This run uses the ASAP7 PDK with modified .lib files. The gates' delay, capacitance and power values were changed, so the results differ from those of the original ASAP7. The other PDK files (.lef, .gds, wire RC) are unchanged.

### src/rtl/seg_pkg.sv
// seg_pkg -- shared types, constants and helpers for the serial 7-segment driver.
// Optional feature (see seg_serial_driver): SEG_AUTO_REFRESH_EN.

package seg_pkg;

   // Each cascaded digit register holds one byte of active-low segment bits.
   localparam int SEG_BITS_PER_DIGIT = 8;

   typedef enum logic [2:0] {
      ST_INIT,
      ST_IDLE,
      ST_LOW,
      ST_HIGH,
      ST_DONE
   } seg_state_e;

   // Number of bits needed to count 0..value-1. Never returns less than 1,
   // so a degenerate value of 1 still gets a usable one-bit counter.
   function automatic int seg_clog2(input int value);
      int result;
      int remaining;
      result    = 0;
      remaining = value - 1;
      while (remaining > 0) begin
         result++;
         remaining = remaining >> 1;
      end
      return (result < 1) ? 1 : result;
   endfunction

endpackage

### src/rtl/seg_clk_div.sv
// seg_clk_div -- phase counter for the SEGCLK half-period.
// Counts CLK_DIV cycles while enabled and pulses tick on the last one, then
// starts over. Disabling it parks the count at zero, so every phase that the
// parent FSM enters begins with a full CLK_DIV cycles to run.

module seg_clk_div
   import seg_pkg::*;
#(
   parameter int CLK_DIV = 4,
   parameter int CNT_W   = 3
) (
   input  logic clk,
   input  logic rst_n,
   input  logic en,
   output logic tick
);

   localparam logic [CNT_W-1:0] LAST_COUNT = CNT_W'(CLK_DIV - 1);

   logic [CNT_W-1:0] count_q;
   logic [CNT_W-1:0] count_d;

   assign tick = en && (count_q == LAST_COUNT);

   // Advance the phase count; restart on terminal count or when idle.
   always_comb begin
      count_d = count_q;
      if (!en || tick) begin
         count_d = '0;
      end else begin
         count_d = count_q + 1'b1;
      end
   end

   // Phase counter register.
   always_ff @(posedge clk or negedge rst_n) begin
      if (!rst_n) begin
         count_q <= '0;
      end else begin
         count_q <= count_d;
      end
   end

endmodule

### src/rtl/seg_serial_driver.sv
// seg_serial_driver -- shifts a DIGITS x 8-bit segment image out on the
// SEGCLK/SEGDT chain, blanking the display (SEGEN) while the chain moves.
// Optional feature: define SEG_AUTO_REFRESH_EN to re-send the held image
// every REFRESH cycles once the first external start has been seen.
//
// The pin-level outputs (SEGCLK, SEGDT, busy, done, SEGEN) are registered
// from the state of the previous cycle so the board sees clean, glitch-free
// edges. That registering adds one cycle between the accepted start and the
// done pulse: done arrives 16*DIGITS*CLK_DIV+1 cycles after acceptance.

module seg_serial_driver
   import seg_pkg::*;
#(
   parameter int DIGITS    = 8,
   parameter int CLK_DIV   = 4,
   parameter int MSB_FIRST = 1,
   parameter int REFRESH   = 1000000
) (
   input  logic                                 clk_100mhz,
   input  logic                                 RSTN,
   input  logic                                 start,
   input  logic [SEG_BITS_PER_DIGIT*DIGITS-1:0] data,
   output logic                                 busy,
   output logic                                 done,
   output logic                                 SEGCLK,
   output logic                                 SEGDT,
   output logic                                 SEGEN,
   output logic                                 SEGCLR
);

   localparam int NBITS = SEG_BITS_PER_DIGIT * DIGITS;
   localparam int BW    = seg_clog2(NBITS);
   localparam int DW    = seg_clog2(CLK_DIV + 1);
   localparam logic [BW-1:0] LAST_BIT = BW'(NBITS - 1);

   seg_state_e        state_q,     state_d;
   logic [BW-1:0]     bit_cnt_q,   bit_cnt_d;
   logic [NBITS-1:0]  shadow_q,    shadow_d;
   logic              init_half_q, init_half_d;
   logic              busy_q,      busy_d;
   logic              done_q,      done_d;
   logic              segclk_q,    segclk_d;
   logic              segdt_q,     segdt_d;
   logic              segen_q,     segen_d;
   logic              segclr_q,    segclr_d;

   logic              div_en;
   logic              div_tick;
   logic              idle_ok;
   logic              ext_go;
   logic              refresh_go;
   logic              accept;
   logic [BW-1:0]     bit_idx;
   logic              cur_bit;

   seg_clk_div #(
      .CLK_DIV (CLK_DIV),
      .CNT_W   (DW)
   ) u_clk_div (
      .clk   (clk_100mhz),
      .rst_n (RSTN),
      .en    (div_en),
      .tick  (div_tick)
   );

   // The cycle that shows done already has the FSM back in IDLE, so it is
   // excluded explicitly: a start coincident with done is dropped.
   assign idle_ok = (state_q == ST_IDLE) && !done_q;
   assign ext_go  = idle_ok && start;
   assign accept  = ext_go || refresh_go;

`ifdef SEG_AUTO_REFRESH_EN
   localparam int RW = seg_clog2(REFRESH);
   localparam logic [RW-1:0] LAST_REFRESH = RW'(REFRESH - 1);

   logic [RW-1:0] refresh_cnt_q, refresh_cnt_d;
   logic          armed_q,       armed_d;
   logic          pending_q,     pending_d;
   logic          refresh_tick;

   assign refresh_tick = (refresh_cnt_q == LAST_REFRESH);
   // An external start in the same cycle takes priority and supplies new data.
   assign refresh_go   = idle_ok && !start && armed_q && (refresh_tick || pending_q);

   // Free-running refresh timer; a tick that cannot be served is held pending.
   always_comb begin
      refresh_cnt_d = refresh_tick ? '0 : refresh_cnt_q + 1'b1;
      armed_d       = armed_q || ext_go;
      pending_d     = pending_q;
      if (accept) begin
         pending_d = 1'b0;
      end else if (refresh_tick && armed_q) begin
         pending_d = 1'b1;
      end
   end

   // Refresh timer and deferral registers.
   always_ff @(posedge clk_100mhz or negedge RSTN) begin
      if (!RSTN) begin
         refresh_cnt_q <= '0;
         armed_q       <= 1'b0;
         pending_q     <= 1'b0;
      end else begin
         refresh_cnt_q <= refresh_cnt_d;
         armed_q       <= armed_d;
         pending_q     <= pending_d;
      end
   end
`else
   assign refresh_go = 1'b0;
`endif

   // Select the image bit addressed by the bit counter in the chosen order.
   always_comb begin
      bit_idx = bit_cnt_q;
      if (MSB_FIRST != 0) begin
         bit_idx = LAST_BIT - bit_cnt_q;
      end
      cur_bit = shadow_q[bit_idx];
   end

   // Next-state and registered-output logic for the frame FSM.
   always_comb begin
      state_d     = state_q;
      bit_cnt_d   = bit_cnt_q;
      shadow_d    = shadow_q;
      init_half_d = init_half_q;
      busy_d      = busy_q;
      segen_d     = segen_q;
      segclr_d    = segclr_q;
      div_en      = 1'b0;

      case (state_q)
         ST_INIT: begin
            div_en = 1'b1;
            if (div_tick) begin
               if (init_half_q) begin
                  init_half_d = 1'b0;
                  segclr_d    = 1'b1;
                  state_d     = ST_IDLE;
               end else begin
                  init_half_d = 1'b1;
               end
            end
         end
         ST_IDLE: begin
            if (accept) begin
               if (ext_go) begin
                  shadow_d = data;
               end
               bit_cnt_d = '0;
               busy_d    = 1'b1;
               segen_d   = 1'b0;
               state_d   = ST_LOW;
            end
         end
         ST_LOW: begin
            div_en = 1'b1;
            if (div_tick) begin
               state_d = ST_HIGH;
            end
         end
         ST_HIGH: begin
            div_en = 1'b1;
            if (div_tick) begin
               if (bit_cnt_q == LAST_BIT) begin
                  state_d = ST_DONE;
               end else begin
                  bit_cnt_d = bit_cnt_q + 1'b1;
                  state_d   = ST_LOW;
               end
            end
         end
         ST_DONE: begin
            busy_d  = 1'b0;
            segen_d = 1'b1;
            state_d = ST_IDLE;
         end
         default: begin
            state_d = ST_INIT;
         end
      endcase

      done_d   = (state_q == ST_DONE);
      segclk_d = (state_q == ST_HIGH);
      segdt_d  = ((state_q == ST_LOW) || (state_q == ST_HIGH)) ? cur_bit : 1'b0;
   end

   // FSM, frame and output registers; everything drops at once on reset.
   always_ff @(posedge clk_100mhz or negedge RSTN) begin
      if (!RSTN) begin
         state_q     <= ST_INIT;
         bit_cnt_q   <= '0;
         shadow_q    <= '0;
         init_half_q <= 1'b0;
         busy_q      <= 1'b0;
         done_q      <= 1'b0;
         segclk_q    <= 1'b0;
         segdt_q     <= 1'b0;
         segen_q     <= 1'b0;
         segclr_q    <= 1'b0;
      end else begin
         state_q     <= state_d;
         bit_cnt_q   <= bit_cnt_d;
         shadow_q    <= shadow_d;
         init_half_q <= init_half_d;
         busy_q      <= busy_d;
         done_q      <= done_d;
         segclk_q    <= segclk_d;
         segdt_q     <= segdt_d;
         segen_q     <= segen_d;
         segclr_q    <= segclr_d;
      end
   end

   assign busy   = busy_q;
   assign done   = done_q;
   assign SEGCLK = segclk_q;
   assign SEGDT  = segdt_q;
   assign SEGEN  = segen_q;
   assign SEGCLR = segclr_q;

endmodule
### config.mk
export PLATFORM = asap7
export DESIGN_NAME = seg_serial_driver
export DESIGN_NICKNAME = d
export VERILOG_FILES = /design/src/rtl/seg_pkg.sv /design/src/rtl/seg_clk_div.sv /design/src/rtl/seg_serial_driver.sv
export SDC_FILE = /design/constraint.sdc
export NUM_CORES = 1
export LEC_CHECK = 0
export ABC_AREA = 1
export BUFFER_PORTS_ARGS = -buffer_cell BUFx2_ASAP7_75t_R
export CAP_MARGIN = 30
export CORE_ASPECT_RATIO = 2
export CORE_MARGIN = 2
export CORE_UTILIZATION = 35
export CORNER = WC
export DETAILED_ROUTE_END_ITERATION = 16
export GPL_TIMING_DRIVEN = 0
export HOLD_SLACK_MARGIN = 3.0
export PLACE_DENSITY = 0.59
export SETUP_SLACK_MARGIN = 30.0
export SLEW_MARGIN = 5
export SYNTH_ARGS = -nofsm -noshare
export SYNTH_HDL_FRONTEND = slang
export SYNTH_SLANG_ARGS = --single-unit
export WC_NLDM_LIB_FILES = /design/modified/asap7sc7p5t_AO_RVT_SS_nldm_211120.lib /design/modified/asap7sc7p5t_INVBUF_RVT_SS_nldm_220122.lib /design/modified/asap7sc7p5t_OA_RVT_SS_nldm_211120.lib /design/modified/asap7sc7p5t_SIMPLE_RVT_SS_nldm_211120.lib /design/modified/asap7sc7p5t_SEQ_RVT_SS_nldm_220123.lib
### constraint.sdc
# times in ps, capacitances in fF
create_clock -name clk_100mhz -period 225 [get_ports clk_100mhz]
set_clock_uncertainty 5 [all_clocks]
set_input_delay 11.25 -clock clk_100mhz [delete_from_list [all_inputs] [get_ports clk_100mhz]]
set_output_delay 11.25 -clock clk_100mhz [all_outputs]
set_load 0.5 [all_outputs]
### asap7_excerpts/config.mk
# Excerpt of asap7/config.mk
# The design's config.mk overrides what is set with ?=.
export DONT_USE_CELLS          = *x1p*_ASAP7* *xp*_ASAP7*
export DONT_USE_CELLS          += SDF* ICG*
export MIN_ROUTING_LAYER       ?= M2
export MIN_CLK_ROUTING_LAYER   ?= M4
export MAX_ROUTING_LAYER       ?= M7
### asap7_excerpts/tech.lef
# Excerpt of asap7/lef/asap7_tech_1x_201209.lef
LAYER M1
  TYPE ROUTING ;
  DIRECTION VERTICAL ;
  PITCH 0.036 ;
  WIDTH 0.018 ;
END M1
LAYER M2
  TYPE ROUTING ;
  DIRECTION HORIZONTAL ;
  WIDTH 0.018 ;
  PITCH 0.045 0.036 ;
END M2
LAYER M3
  TYPE ROUTING ;
  DIRECTION VERTICAL ;
  PITCH 0.036 ;
  WIDTH 0.018 ;
END M3
LAYER M4
  TYPE ROUTING ;
  DIRECTION HORIZONTAL ;
  PITCH 0.048 ;
  WIDTH 0.024 ;
END M4
LAYER M5
  TYPE ROUTING ;
  DIRECTION VERTICAL ;
  PITCH 0.048 ;
  WIDTH 0.024 ;
END M5
LAYER M6
  TYPE ROUTING ;
  DIRECTION HORIZONTAL ;
  PITCH 0.064 ;
  WIDTH 0.032 ;
END M6
LAYER M7
  TYPE ROUTING ;
  DIRECTION VERTICAL ;
  PITCH 0.064 ;
  WIDTH 0.032 ;
  TYPE ROUTING ;
  DIRECTION VERTICAL ;
END M7
# Excerpt of asap7/lef/asap7sc7p5t_28_R_1x_220121a.lef
SITE asap7sc7p5t
  CLASS CORE ;
  SIZE 0.054 BY 0.270 ;
END asap7sc7p5t
### asap7_excerpts/setRC.tcl
# Excerpt of asap7/setRC.tcl
# kohm/um and fF/um, for estimates until the routed wires are extracted.
set_layer_rc -layer M2 -resistance 4.62311E-02 -capacitance 1.84542E-01
set_layer_rc -layer M3 -resistance 3.63251E-02 -capacitance 1.53955E-01
set_layer_rc -layer M4 -resistance 2.03083E-02 -capacitance 1.89434E-01
set_layer_rc -layer M5 -resistance 1.93005E-02 -capacitance 1.71593E-01
set_layer_rc -layer M6 -resistance 1.18619E-02 -capacitance 1.76146E-01
set_layer_rc -layer M7 -resistance 1.25311E-02 -capacitance 1.47030E-01
set_wire_rc -signal -resistance 3.23151E-02 -capacitance 1.73323E-01
set_wire_rc -clock -resistance 5.13971E-02 -capacitance 1.44549E-01
### asap7_excerpts/modified/cells.lib
/* modified .lib (not the original values) */
/* An excerpt, not the whole library; the values are the modified ones that the flow read. Cells:
   for some kinds of gate, the type with the most instances after synthesis of the first run. It
   also covers part of the worst setup path after layout of the first run. Delay tables are given
   for some arcs of that path, cut to the rows and columns near its slews and loads. Where several
   tables fit an arc's edges, the slowest sets its delay; tables that set no delay on this path are
   left out. The other tables are samples, cut to their first index points. Units and nominal
   conditions, the same in each file, are given once. Everything else is left out. */
/* /design/modified/asap7sc7p5t_AO_RVT_SS_nldm_211120.lib (modified) */
library (asap7sc7p5t_AO_RVT_SS_nldm_211120) {
  delay_model : table_lookup;
  capacitive_load_unit (1,ff);
  leakage_power_unit : "1pW";
  time_unit : "1ps";
  voltage_unit : "1V";
  input_threshold_pct_fall : 50;
  input_threshold_pct_rise : 50;
  nom_voltage : 0.63;
  output_threshold_pct_fall : 50;
  output_threshold_pct_rise : 50;
  slew_lower_threshold_pct_fall : 10;
  slew_lower_threshold_pct_rise : 10;
  slew_upper_threshold_pct_fall : 90;
  slew_upper_threshold_pct_rise : 90;
  lu_table_template (delay_template_7x7_x1) {
    variable_1 : input_net_transition;
    variable_2 : total_output_net_capacitance;
  }
  power_lut_template (power_template_7x7_x1) {
    variable_1 : input_transition_time;
    variable_2 : total_output_net_capacitance;
  }
  cell (AO21x1_ASAP7_75t_R) {
    area : 0.08748;
    leakage_power () {
      value : 2345.49;
    }
    pin (Y) {
      direction : output;
      function : "(A1 * A2) + (B)";
      timing () {
        related_pin : "B";
        timing_sense : positive_unate;
        timing_type : combinational;
        when : "(!A1 * A2)";
        cell_rise (delay_template_7x7_x1) {
          index_1 ("10, 20, 40");
          index_2 ("0.72, 1.44, 2.88");
          values ( \
            "16.7556, 20.5992, 27.9529", \
            "19.5028, 23.3429, 30.7235", \
            "23.9279, 27.8225, 35.2115" \
          );
        }
      }
      internal_power () {
        related_pin : "B";
        when : "(!A1 * !A2)";
        rise_power (power_template_7x7_x1) {
          index_1 ("5, 10");
          index_2 ("0.72, 1.44");
          values ( \
            "0.127154, 0.131325", \
            "0.123471, 0.127803" \
          );
        }
      }
    }
    pin (A1) {
      direction : input;
      capacitance : 0.483636;
    }
    pin (A2) {
      direction : input;
      capacitance : 0.496557;
    }
    pin (B) {
      direction : input;
      capacitance : 0.497393;
    }
  }
}
/* /design/modified/asap7sc7p5t_INVBUF_RVT_SS_nldm_220122.lib (modified) */
library (asap7sc7p5t_INVBUF_RVT_SS_nldm_211120) {
  lu_table_template (delay_template_7x7_x1) {
    variable_1 : input_net_transition;
    variable_2 : total_output_net_capacitance;
  }
  cell (BUFx12f_ASAP7_75t_R) {
    area : 0.26244;
    pin (Y) {
      direction : output;
      function : "A";
      timing () {
        related_pin : "A";
        timing_sense : positive_unate;
        timing_type : combinational;
        cell_rise (delay_template_7x7_x1) {
          index_1 ("10, 20, 40, 80");
          index_2 ("5.76, 11.52, 23.04");
          values ( \
            "17.8003, 20.8725, 26.283", \
            "20.6376, 23.6898, 29.1188", \
            "25.701, 28.7815, 34.1763", \
            "32.8481, 36.0203, 41.5728" \
          );
        }
        cell_fall (delay_template_7x7_x1) {
          index_1 ("10, 20, 40");
          index_2 ("5.76, 11.52");
          values ( \
            "19.8889, 22.5958", \
            "22.6663, 25.3813", \
            "28.0061, 30.7834" \
          );
        }
      }
    }
    pin (A) {
      direction : input;
      capacitance : 1.67536;
    }
  }
  cell (BUFx2_ASAP7_75t_R) {
    area : 0.0729;
    leakage_power () {
      value : 3206.03;
    }
    pin (Y) {
      direction : output;
      function : "A";
    }
    pin (A) {
      direction : input;
      capacitance : 0.390005;
    }
  }
  cell (INVx1_ASAP7_75t_R) {
    area : 0.04374;
    leakage_power () {
      value : 1067.81;
    }
    pin (Y) {
      direction : output;
      function : "!A";
      timing () {
        related_pin : "A";
        timing_sense : negative_unate;
        timing_type : combinational;
        cell_rise (delay_template_7x7_x1) {
          index_1 ("5, 10, 20");
          index_2 ("0.72, 1.44, 2.88");
          values ( \
            "6.85586, 10.0901, 16.4763", \
            "8.0768, 11.3333, 17.7269", \
            "10.4949, 13.8199, 20.2278" \
          );
        }
      }
    }
    pin (A) {
      direction : input;
      capacitance : 0.561403;
    }
  }
}
/* /design/modified/asap7sc7p5t_OA_RVT_SS_nldm_211120.lib (modified) */
library (asap7sc7p5t_OA_RVT_SS_nldm_211120) {
  lu_table_template (delay_template_7x7_x1) {
    variable_1 : input_net_transition;
    variable_2 : total_output_net_capacitance;
  }
  cell (OAI21x1_ASAP7_75t_R) {
    area : 0.11664;
    leakage_power () {
      value : 4658.47;
    }
    pin (Y) {
      direction : output;
      function : "(!A1 * !A2) + (!B)";
      timing () {
        related_pin : "A1";
        timing_sense : negative_unate;
        timing_type : combinational;
        cell_rise (delay_template_7x7_x1) {
          index_1 ("5, 10, 20");
          index_2 ("0.72, 1.44");
          values ( \
            "9.67174, 12.6645", \
            "10.5747, 13.5532", \
            "12.511, 15.497" \
          );
        }
      }
    }
    pin (A1) {
      direction : input;
      capacitance : 0.760898;
    }
    pin (A2) {
      direction : input;
      capacitance : 0.647032;
    }
    pin (B) {
      direction : input;
      capacitance : 0.863994;
    }
  }
}
/* /design/modified/asap7sc7p5t_SIMPLE_RVT_SS_nldm_211120.lib (modified) */
library (asap7sc7p5t_SIMPLE_RVT_SS_nldm_211120) {
  lu_table_template (delay_template_7x7_x1) {
    variable_1 : input_net_transition;
    variable_2 : total_output_net_capacitance;
  }
  power_lut_template (power_template_7x7_x1) {
    variable_1 : input_transition_time;
    variable_2 : total_output_net_capacitance;
  }
  cell (AND2x2_ASAP7_75t_R) {
    area : 0.08748;
    leakage_power () {
      value : 5465.47;
    }
    pin (Y) {
      direction : output;
      function : "(A * B)";
      timing () {
        related_pin : "A";
        timing_sense : positive_unate;
        timing_type : combinational;
        cell_rise (delay_template_7x7_x1) {
          index_1 ("5, 10");
          index_2 ("1.44, 2.88, 5.76");
          values ( \
            "20.6821, 24.8291, 32.1331", \
            "21.7243, 25.8692, 33.1784" \
          );
        }
      }
    }
    pin (A) {
      direction : input;
      capacitance : 0.335622;
    }
    pin (B) {
      direction : input;
      capacitance : 0.367791;
    }
  }
  cell (NAND2x1_ASAP7_75t_R) {
    area : 0.08748;
    leakage_power () {
      value : 1805.22;
    }
    pin (Y) {
      direction : output;
      function : "(!A) + (!B)";
    }
    pin (A) {
      direction : input;
      capacitance : 0.878654;
    }
    pin (B) {
      direction : input;
      capacitance : 0.878222;
    }
  }
  cell (NAND2x2_ASAP7_75t_R) {
    area : 0.1458;
    pin (Y) {
      direction : output;
      function : "(!A) + (!B)";
      timing () {
        related_pin : "B";
        timing_sense : negative_unate;
        timing_type : combinational;
        cell_rise (delay_template_7x7_x1) {
          index_1 ("10, 20, 40");
          index_2 ("1.44, 2.88, 5.76");
          values ( \
            "9.39365, 12.664, 18.854", \
            "11.6862, 14.8474, 21.1832", \
            "15.3574, 19.5212, 26.06" \
          );
        }
      }
    }
    pin (A) {
      direction : input;
      capacitance : 1.70166;
    }
    pin (B) {
      direction : input;
      capacitance : 1.8154;
    }
  }
  cell (NOR2x1_ASAP7_75t_R) {
    area : 0.08748;
    leakage_power () {
      value : 2191.1;
    }
    pin (Y) {
      direction : output;
      function : "(!A * !B)";
      internal_power () {
        related_pin : "B";
        rise_power (power_template_7x7_x1) {
          index_1 ("5, 10");
          index_2 ("0.72, 1.44");
          values ( \
            "0.179063, 0.181669", \
            "0.174262, 0.177388" \
          );
        }
      }
    }
    pin (A) {
      direction : input;
      capacitance : 0.761566;
    }
    pin (B) {
      direction : input;
      capacitance : 0.77408;
    }
  }
  cell (NOR2x2_ASAP7_75t_R) {
    area : 0.1458;
    pin (Y) {
      direction : output;
      function : "(!A * !B)";
      timing () {
        related_pin : "B";
        timing_sense : negative_unate;
        timing_type : combinational;
        cell_rise (delay_template_7x7_x1) {
          index_1 ("5, 10, 20");
          index_2 ("1.44, 2.88, 5.76");
          values ( \
            "7.65446, 10.6052, 16.3631", \
            "8.53963, 11.5226, 17.3141", \
            "10.3404, 13.3178, 19.1075" \
          );
        }
      }
    }
    pin (A) {
      direction : input;
      capacitance : 1.46621;
    }
    pin (B) {
      direction : input;
      capacitance : 1.56105;
    }
  }
  cell (TIEHIx1_ASAP7_75t_R) {
    area : 0.04374;
    leakage_power () {
      value : 1.94105;
    }
    pin (H) {
      direction : output;
      function : "1";
    }
  }
  cell (XOR2x2_ASAP7_75t_R) {
    area : 0.16038;
    leakage_power () {
      value : 3851.09;
    }
    pin (Y) {
      direction : output;
      function : "(A * !B) + (!A * B)";
      timing () {
        related_pin : "A";
        timing_sense : positive_unate;
        timing_type : combinational;
        when : "!B";
        cell_rise (delay_template_7x7_x1) {
          index_1 ("5, 10");
          index_2 ("1.44, 2.88");
          values ( \
            "29.4809, 34.93", \
            "30.7808, 36.2183" \
          );
        }
      }
    }
    pin (A) {
      direction : input;
      capacitance : 0.677804;
    }
    pin (B) {
      direction : input;
      capacitance : 0.720925;
    }
  }
}
/* /design/modified/asap7sc7p5t_SEQ_RVT_SS_nldm_220123.lib (modified) */
library (asap7sc7p5t_SEQ_RVT_SS_nldm_220123) {
  lu_table_template (delay_template_7x7) {
    variable_1 : input_net_transition;
    variable_2 : total_output_net_capacitance;
  }
  power_lut_template (passive_power_template_7x1) {
    variable_1 : input_transition_time;
  }
  cell (DFFASRHQNx1_ASAP7_75t_R) {
    area : 0.37908;
    leakage_power () {
      value : 5325.84;
    }
    pin (QN) {
      direction : output;
      function : "IQN";
      timing () {
        related_pin : "CLK";
        timing_sense : non_unate;
        timing_type : rising_edge;
        cell_rise (delay_template_7x7) {
          index_1 ("20, 40");
          index_2 ("1.44, 2.88, 5.76");
          values ( \
            "64.1698, 73.8756, 89.9417", \
            "69.1536, 78.8573, 94.9291" \
          );
        }
      }
    }
    pin (CLK) {
      direction : input;
      capacitance : 0.351525;
      internal_power () {
        when : "(!D * !RESETN * !SETN * !QN)";
        rise_power (passive_power_template_7x1) {
          index_1 ("5, 10, 20");
          values ( \
            "0.233495, 0.231766, 0.229027" \
          );
        }
      }
    }
    pin (D) {
      direction : input;
      capacitance : 0.427527;
    }
    pin (RESETN) {
      direction : input;
      capacitance : 0.57026;
    }
    pin (SETN) {
      direction : input;
      capacitance : 0.831392;
    }
    ff (IQN,IQNN) {
      clear : "!SETN";
      clocked_on : "CLK";
      next_state : "!D";
      preset : "!RESETN";
    }
  }
}
# results with the modified .lib
# Cells and area after synthesis of the first run, for the excerpt's cell types
# synth_cell_usage
cell,count,area_um2
NOR2x1,122,10.673
DFFASRHQNx1,83,31.464
AO21x1,72,6.299
OAI21x1,49,5.715
INVx1,36,1.575
BUFx2,17,1.239
NAND2x1,16,1.400
AND2x2,9,0.787
NOR2x2,3,0.437
BUFx12f,2,0.525
NAND2x2,2,0.292
XOR2x2,1,0.160
TIEHIx1,1,0.044
types not in the excerpt (12),53,5.963
total,466,66.572

# Worst setup path after layout of the first run, arc by arc
# Extracted parasitics: loads include the wires, and delays are computed at the effective capacitance, not at the whole load.
# layout_path_start
kind,register to register
launch_clk_at_ps,68.2
# layout_arcs
cell,pins,edge_in_out,wire_delay_in_ps,input_transition_ps,load_fF,arc_delay_ps
DFFASRHQNx1,CLK to QN,rise to rise,0.0,25.6,1.94,68.8
BUFx12f,A to Y,rise to rise,0.2,35.6,3.48,23.3
NOR2x2,A to Y,rise to fall,0.3,9.2,3.02,10.7
NAND2x2,B to Y,fall to rise,0.3,14.2,1.77,11.0
NOR2x2,B to Y,rise to fall,0.2,15.1,6.76,16.3
BUFx12f,A to Y,fall to fall,1.4,28.2,8.44,25.8
BUFx12f,A to Y,fall to fall,0.8,12.9,7.28,21.1
BUFx12f,A to Y,fall to fall,0.6,11.5,9.10,21.0
NOR2x2,B to Y,fall to rise,2.2,15.2,0.57,7.7
AO21x1,B to Y,rise to rise,0.0,10.8,0.71,16.9
# layout_capture
t_arrival_ps,296.9
t_required_ps,265.3
path_slack_ps,-31.6

# results with the modified .lib
==> impl_metrics.csv, run 1 <==
group,metric,value,unit
run_status,status,"finished with violations",
run_status,failed_checks,"negative setup slack",
place,pre_cts_slack,-53.2,ps
floorplanning,die_x,13.8,um
logic_synthesis,yosysWarnings,1,
detailed_routing,routed_wl,1.78,mm
floorplanning,io_pins,73,
clock_tree,clock-sinks,83,
logic_synthesis,synthXorXnorAreaFrac,0.00241,
cells_and_area,drive_above_1_share,0.516,
global_route,grt_pass1_vias,5455,
clock_tree,cts_tree,"built",
place,portBuffers,72,
clock_tree,cts_root_buf,"BUFx4",
critical_path,worst-setup-path-type,"reg2reg",
power_and_ir_drop,peakVddDrop,2.14,mV
logic_synthesis,synth-seq-cells,83,
detailed_routing,remaining_drc_errors,0,
logic_synthesis,syn_inst,466,
clock_tree,cts_buffers,9,
critical_path,critPathBufInv,4,
critical_path,cp_num_cells,9,
detailed_routing,routedWlPerCell,1.74,um
logic_synthesis,synth_comb_area_leader,"simple AND/OR/NAND/NOR gates",
worst_hold_path,hold_start,"data[26]",
global_route,overflow,0,
floorplanning,rows,71,
timing,slew_viol_final,0,
global_route,grt_pass1_wl,2.78,mm
detailed_routing,num_vias,5499,
timing,fmax,3.90,GHz
detailed_routing,ant_nets,0,
timing,min_period_over_period,1.14,
global_route,grt_start_max_net_pins,43,
logic_synthesis,ys_seq_area_frac,0.473,
detailed_routing,wl_m3,1.07,mm
cells_and_area,antennaDiodeCount,0,
clock_tree,htree_levels,3,
critical_path,crit_arrival,297,ps
clock_tree,clock_latency,68,ps
critical_path,rr_worst_depth,9,
cells_and_area,nets,944,
detailed_routing,initialDrtViolationCount,79,
floorplanning,dieArea,323,um2
clock_tree,clk_pin_slew_worst_paths,26,ps
critical_path,slowest_stage,"DFFASRHQNx1",
critical_path,crit_path_frequent_cell,"BUFx12f",
critical_path,crit_fanout,5,
critical_path,required,265,ps
flow_run,drv_cap,0,
detailed_routing,top_layer,"M5",
cells_and_area,syn_to_final_growth,64.8,%
detailed_routing,wl_m2,534,um
worst_hold_path,holdCritPathClass,"in2reg",
logic_synthesis,synth-simple-area-share,0.238,
logic_synthesis,synth_compound_area_frac,0.214,
global_route,grt.total_usage,0.0668,
critical_path,end_kind,"register",
place,place.gp.congestion,0.588,
timing,max_slew_margin,0.399,
critical_path,path_cells,"BUFx12f, NOR2x2, NAND2x2, NOR2x2, BUFx12f, BUFx12f, BUFx12f, NOR2x2, AO21x1",
clock_tree,clk_path_buf_depth,2,
critical_path,path_delay_family,"buffers and inverters",
timing,setup_viol,78,
floorplanning,initial_core_util,0.359,
logic_synthesis,ys_types,25,
timing,worstMarginPinSlew,192,ps
power_and_ir_drop,power_density,4790,nW/um2
detailed_routing,firstDrtPassIters,4,
cells_and_area,n_fill_cell,972,
detailed_routing,wl_m4,86,um
critical_path,start_kind,"register",
worst_hold_path,holdPathStages,5,
place,dpl.hpwl,1.23,mm
floorplanning,fp.coreArea,185,um2
logic_synthesis,syn_area,66.6,um2
timing,hold_viol,0,
timing,rsz0062_at_grt,"true",
power_and_ir_drop,finalPower,0.000525,W
logic_synthesis,synth-adder-area-share,0,
power_and_ir_drop,leakagePower,2820,nW
timing,layout_setup_ws,-31.6,ps
logic_synthesis,syn_avg_cell_area,0.143,um2
cells_and_area,final_cell_mix,"BUFx2 (271), DFFASRHQNx1 (83), TIEHIx1 (83), NOR2x1 (73), AO21x1 (72)",
cells_and_area,layout_commonest_cell,"BUFx2",
critical_path,startpoint,"state_q[0]",
detailed_routing,viasPerCell,5.39,
floorplanning,die_h,23.5,um
critical_path,slowest_delay,69,ps
critical_path,r2r-start,"state_q[0]",
timing,min_period,257,ps
metal layers:
layer | vias to the layer above | GRT usage
M1 | 2224 | -
M2 | 3050 | 0.110
M3 | 169 | 0.166
M4 | 56 | 0.0163
M5 | 0 | 0.0267
M6 | 0 | 0
M7 | - | 0
registers in the layout, summed over array words and instances, names as in the netlist:
register           cells
u_clk_div.count_q      3
SEGEN                  1
init_half_q            1
SEGCLR                 1
SEGCLK                 1
SEGDT                  1
shadow_q              64
state_q                3
busy                   1
bit_cnt_q              6
done                   1
worst reg2reg max path, stage delays in order, from the launching register on:
cell and delay (ps):
DFFASRHQNx1 69, BUFx12f 24, NOR2x2 11, NAND2x2 11
NOR2x2 16, BUFx12f 27, BUFx12f 22, BUFx12f 22
NOR2x2 10, AO21x1 17
per-stage QoR:
stage          setup TNS, ps   util  instances  hold WS (ps)  cell area (um2)
6_report               -1734  0.592       1020          18.6              110
4_1_cts                -1302  0.569        978         -2.04              105
3_3_place_gp           -3193  0.450        762          33.2             83.5
3_5_place_dp           -3249  0.454        764          25.5             84.1
5_1_grt                -2133  0.592       1020          13.7              110
2_1_floorplan          -1438      -        548         -14.1             74.1
synthesized netlist by cell type, drive strengths merged:
library cell	number	area share
AND2	9	0.012
AND3	6	0.0079
AND4	1	0.0018
AO21	73	0.096
AOI21	7	0.012
AOI211	1	0.0026
BUF	30	0.044
DFFASRHQN	83	0.47
INV	41	0.029
NAND2	18	0.025
NOR2	125	0.17
NOR3	10	0.024
OA21	11	0.017
OAI21	49	0.086
TIEHI	1	0.00066
XOR2	1	0.0024
worst paths after layout:
check	endpoint	slack, ps
max in group asynchronous	shadow_q[55]	102
min in group asynchronous	shadow_q[17]	19
min	shadow_q[26]	19
max reg2reg	shadow_q[61]	-32
max	shadow_q[61]	-32
min reg2reg	SEGCLR	63
kinds of logic after synthesis:
kind of cell / count (synthesis)
and+or+nand+nor: 169
AOI/OAI and AO/OA: 141
DFF: 83
buffers and inverters: 71
xor gates and xnor gates: 1
other: 1
power by group:
group,total [W],switching (W),internal [W]
registers,0.000307,0,0.000307
clock network,0.000148,0.0000898,0.0000577
logic,0.0000707,0.0000253,0.0000429
total,0.000525,0.000115,0.000407
timing repair:
item | 4_1_cts | 5_1_grt
pin swaps | 40 | 7
gates resized for setup | 87 | 22
setup buffers | 27 | 6
hold buffers | 164 | 33
gates cloned | 11 | 3
setup endpoints to repair | 80 | 83
endpoints found under the hold margin | 148 | 35
area by class of cell:
cell class              count  area, um2  area share
tie cells                  83       3.63      0.0331
plain buffers              30       5.64      0.0514
repair buffers            318       28.0       0.255
flip-flops and latches     83       31.5       0.287
clock inverters             1     0.0583    0.000532
multi-input cells         311       33.6       0.306
well taps                 142       4.14      0.0378
inverters                  41       2.10      0.0191
clock buffers              11       1.06     0.00970
No activity file was read; power rests on OpenSTA's default activity.
==> run 2: changes to the inputs <==
Settings changed: CORE_UTILIZATION 35 to 45, PLACE_DENSITY 0.59 to 0.71.
# results with the modified .lib
==> run 2 against run 1 <==
Effect of this change: the run still ends with negative setup slack unresolved; first-iteration DRC count down 16%; combinational power rose by 1%; wire length increased by 2.5%; sequential share of layout area shrank 0.13 points; die area down 17%; maximum frequency grew 1.5%; via count grew 4.5%; critical path depth is 2 higher; sequential power about the same.
==> impl_metrics.csv, run 2 (synthesis gave the netlist of run 1 again) <==
group,metric,value,unit
clock_tree,cts_root_buf,"BUFx4",
critical_path,slowest_stage,"DFFASRHQNx1",
floorplanning,dieArea,267,um2
flow_run,drv_cap,0,
critical_path,path_delay_family,"buffers and inverters",
global_route,grt_pass1_wl,2.75,mm
cells_and_area,nets,949,
worst_hold_path,holdCritPathClass,"in2async",
detailed_routing,remaining_drc_errors,0,
timing,fmax,3.95,GHz
place,place.gp.congestion,0.551,
cells_and_area,largest_register_ffs,64,
clock_tree,cts_buffers,9,
timing,slew_viol_final,0,
cells_and_area,drive_above_1_share,0.520,
critical_path,crit_arrival,294,ps
detailed_routing,wl_m3,1.09,mm
cells_and_area,syn_to_final_growth,65.5,%
timing,rsz0062_at_grt,"true",
floorplanning,fp.coreArea,145,um2
detailed_routing,routed_wl,1.82,mm
detailed_routing,num_vias,5747,
clock_tree,clock-sinks,83,
timing,worstMarginPinSlew,198,ps
global_route,grt_pass1_vias,5541,
timing,layout_setup_ws,-27.9,ps
critical_path,crit_path_frequent_cell,"NOR2x1",
run_status,failed_checks,"negative setup slack",
cells_and_area,top_register,"shadow_q",
place,portBuffers,72,
power_and_ir_drop,power_density,4840,nW/um2
power_and_ir_drop,peakVddDrop,3.17,mV
timing,min_period,253,ps
cells_and_area,final-instance-count-excl-fill,1009,
global_route,overflow,0,
clock_tree,clk_pin_slew_worst_paths,25,ps
floorplanning,die_x,12.6,um
timing,min_period_over_period,1.12,
power_and_ir_drop,finalPower,0.000533,W
cells_and_area,n_fill_cell,684,
cells_and_area,top_regs,"shadow_q: 64 flops, bit_cnt_q: 6 flops",
global_route,grt_start_max_net_pins,44,
detailed_routing,firstDrtPassIters,4,
floorplanning,die_h,21.2,um
critical_path,slowest_delay,70,ps
detailed_routing,ant_nets,0,
floorplanning,initial_core_util,0.459,
detailed_routing,initialDrtViolationCount,66,
clock_tree,clk_path_buf_depth,2,
timing,max_slew_margin,0.382,
detailed_routing,wl_m2,513,um
critical_path,crit_fanout,4,
critical_path,path_cells,"BUFx6f, BUFx12f, BUFx12f, NOR2x1, OA21x2, NOR3x1, OAI21x1, NOR2x1, NOR2x1, INVx1, AOI21x1",
floorplanning,io_pins,73,
critical_path,r2r-end,"SEGDT",
place,dpl.cell_count,748,
cells_and_area,layout_commonest_cell,"BUFx2",
critical_path,end_kind,"register",
timing,hold_ws,3.12,ps
critical_path,r2r_setup_slack,-28,ps
run_status,status,"finished with violations",
critical_path,critPathBufInv,4,
place,dpl.hpwl,1.18,mm
critical_path,crit_end,"SEGDT",
floorplanning,rows,63,
cells_and_area,multi_input_area,33.7,um2
clock_tree,htree_levels,3,
critical_path,startpoint,"bit_cnt_q[0]",
detailed_routing,wl_m4,134,um
cells_and_area,regArea,31.5,um2
critical_path,worst-setup-path-type,"reg2reg",
critical_path,required,266,ps
global_route,grt.total_usage,0.0795,
critical_path,cp_num_cells,11,
power_and_ir_drop,leakagePower,2900,nW
critical_path,rr_worst_depth,11,
detailed_routing,viasPerCell,5.70,
critical_path,r2r-start,"bit_cnt_q[0]",
timing,hold_viol,0,
detailed_routing,routedWlPerCell,1.80,um
critical_path,start_kind,"register",
timing,setup_viol,78,
clock_tree,clock_latency,67,ps
clock_tree,cts_tree,"built",
cells_and_area,antennaDiodeCount,0,
cells_and_area,final_cell_mix,"BUFx2 (269), DFFASRHQNx1 (83), TIEHIx1 (83), AO21x1 (72), NOR2x1 (71)",
## run 2: routing by layer
layer,share of wire,vias up,GRT usage
M3,0.60,288,0.195
M4,0.074,63,0.0214
M2,0.28,3162,0.133
M6,0,0,0
M1,-,2234,-
M5,0.045,0,0.0314
M7,0,-,0
## run 2: stage by stage
stage	TNS, ps	area, um2	util	setup slack (ps)
after floorplan	-1438	74.1	-	-30.1
after global placement	-3188	83.0	0.572	-51.1
after detailed placement	-3458	83.7	0.576	-55.7
after CTS	-791	105	0.721	-23.1
after global routing	-1800	110	0.759	-38.4
final	-1238	110	0.759	-27.9
## run 2: cell type report
cell class              count  area share
inverters                  41      0.0196
flip-flops and latches     83       0.286
plain buffers              30      0.0551
repair buffers            323       0.257
tie cells                  83      0.0330
well taps                 126      0.0334
clock buffers              12      0.0111
multi-input cells         311       0.306
## run 2: worst min-delay path by stage
stage                        start            to  slack (ps)  cells past startpoint
after floorplan               RSTN        SEGCLK         -14                      0
after global placement    data[19]  shadow_q[19]          33                      2
after detailed placement      RSTN  shadow_q[20]          26                      2
after CTS                  data[6]   shadow_q[6]          -1                      4
after global routing          RSTN  shadow_q[15]           3                      5
final                         RSTN  shadow_q[15]           3                      5
## run 2: timing repair
item	4_1_cts	5_1_grt
gates resized for setup	94	23
hold buffers	160	35
endpoints found under the hold margin	147	35
pin swaps	24	14
endpoints found under the setup margin	80	82
gates cloned	12	4
setup buffers	24	14
## run 2: where the power goes
group | internal, W | switching, W
sequential | 0.000307 | 0
combinational | 0.0000426 | 0.0000264
clock | 0.0000646 | 0.0000897
total | 0.000414 | 0.000116
## run 2: tightest hold or removal path, cell delays in order
cell and delay (ps):
BUFx2 15, BUFx3 15, BUFx2 19, BUFx16f 19, BUFx16f 21
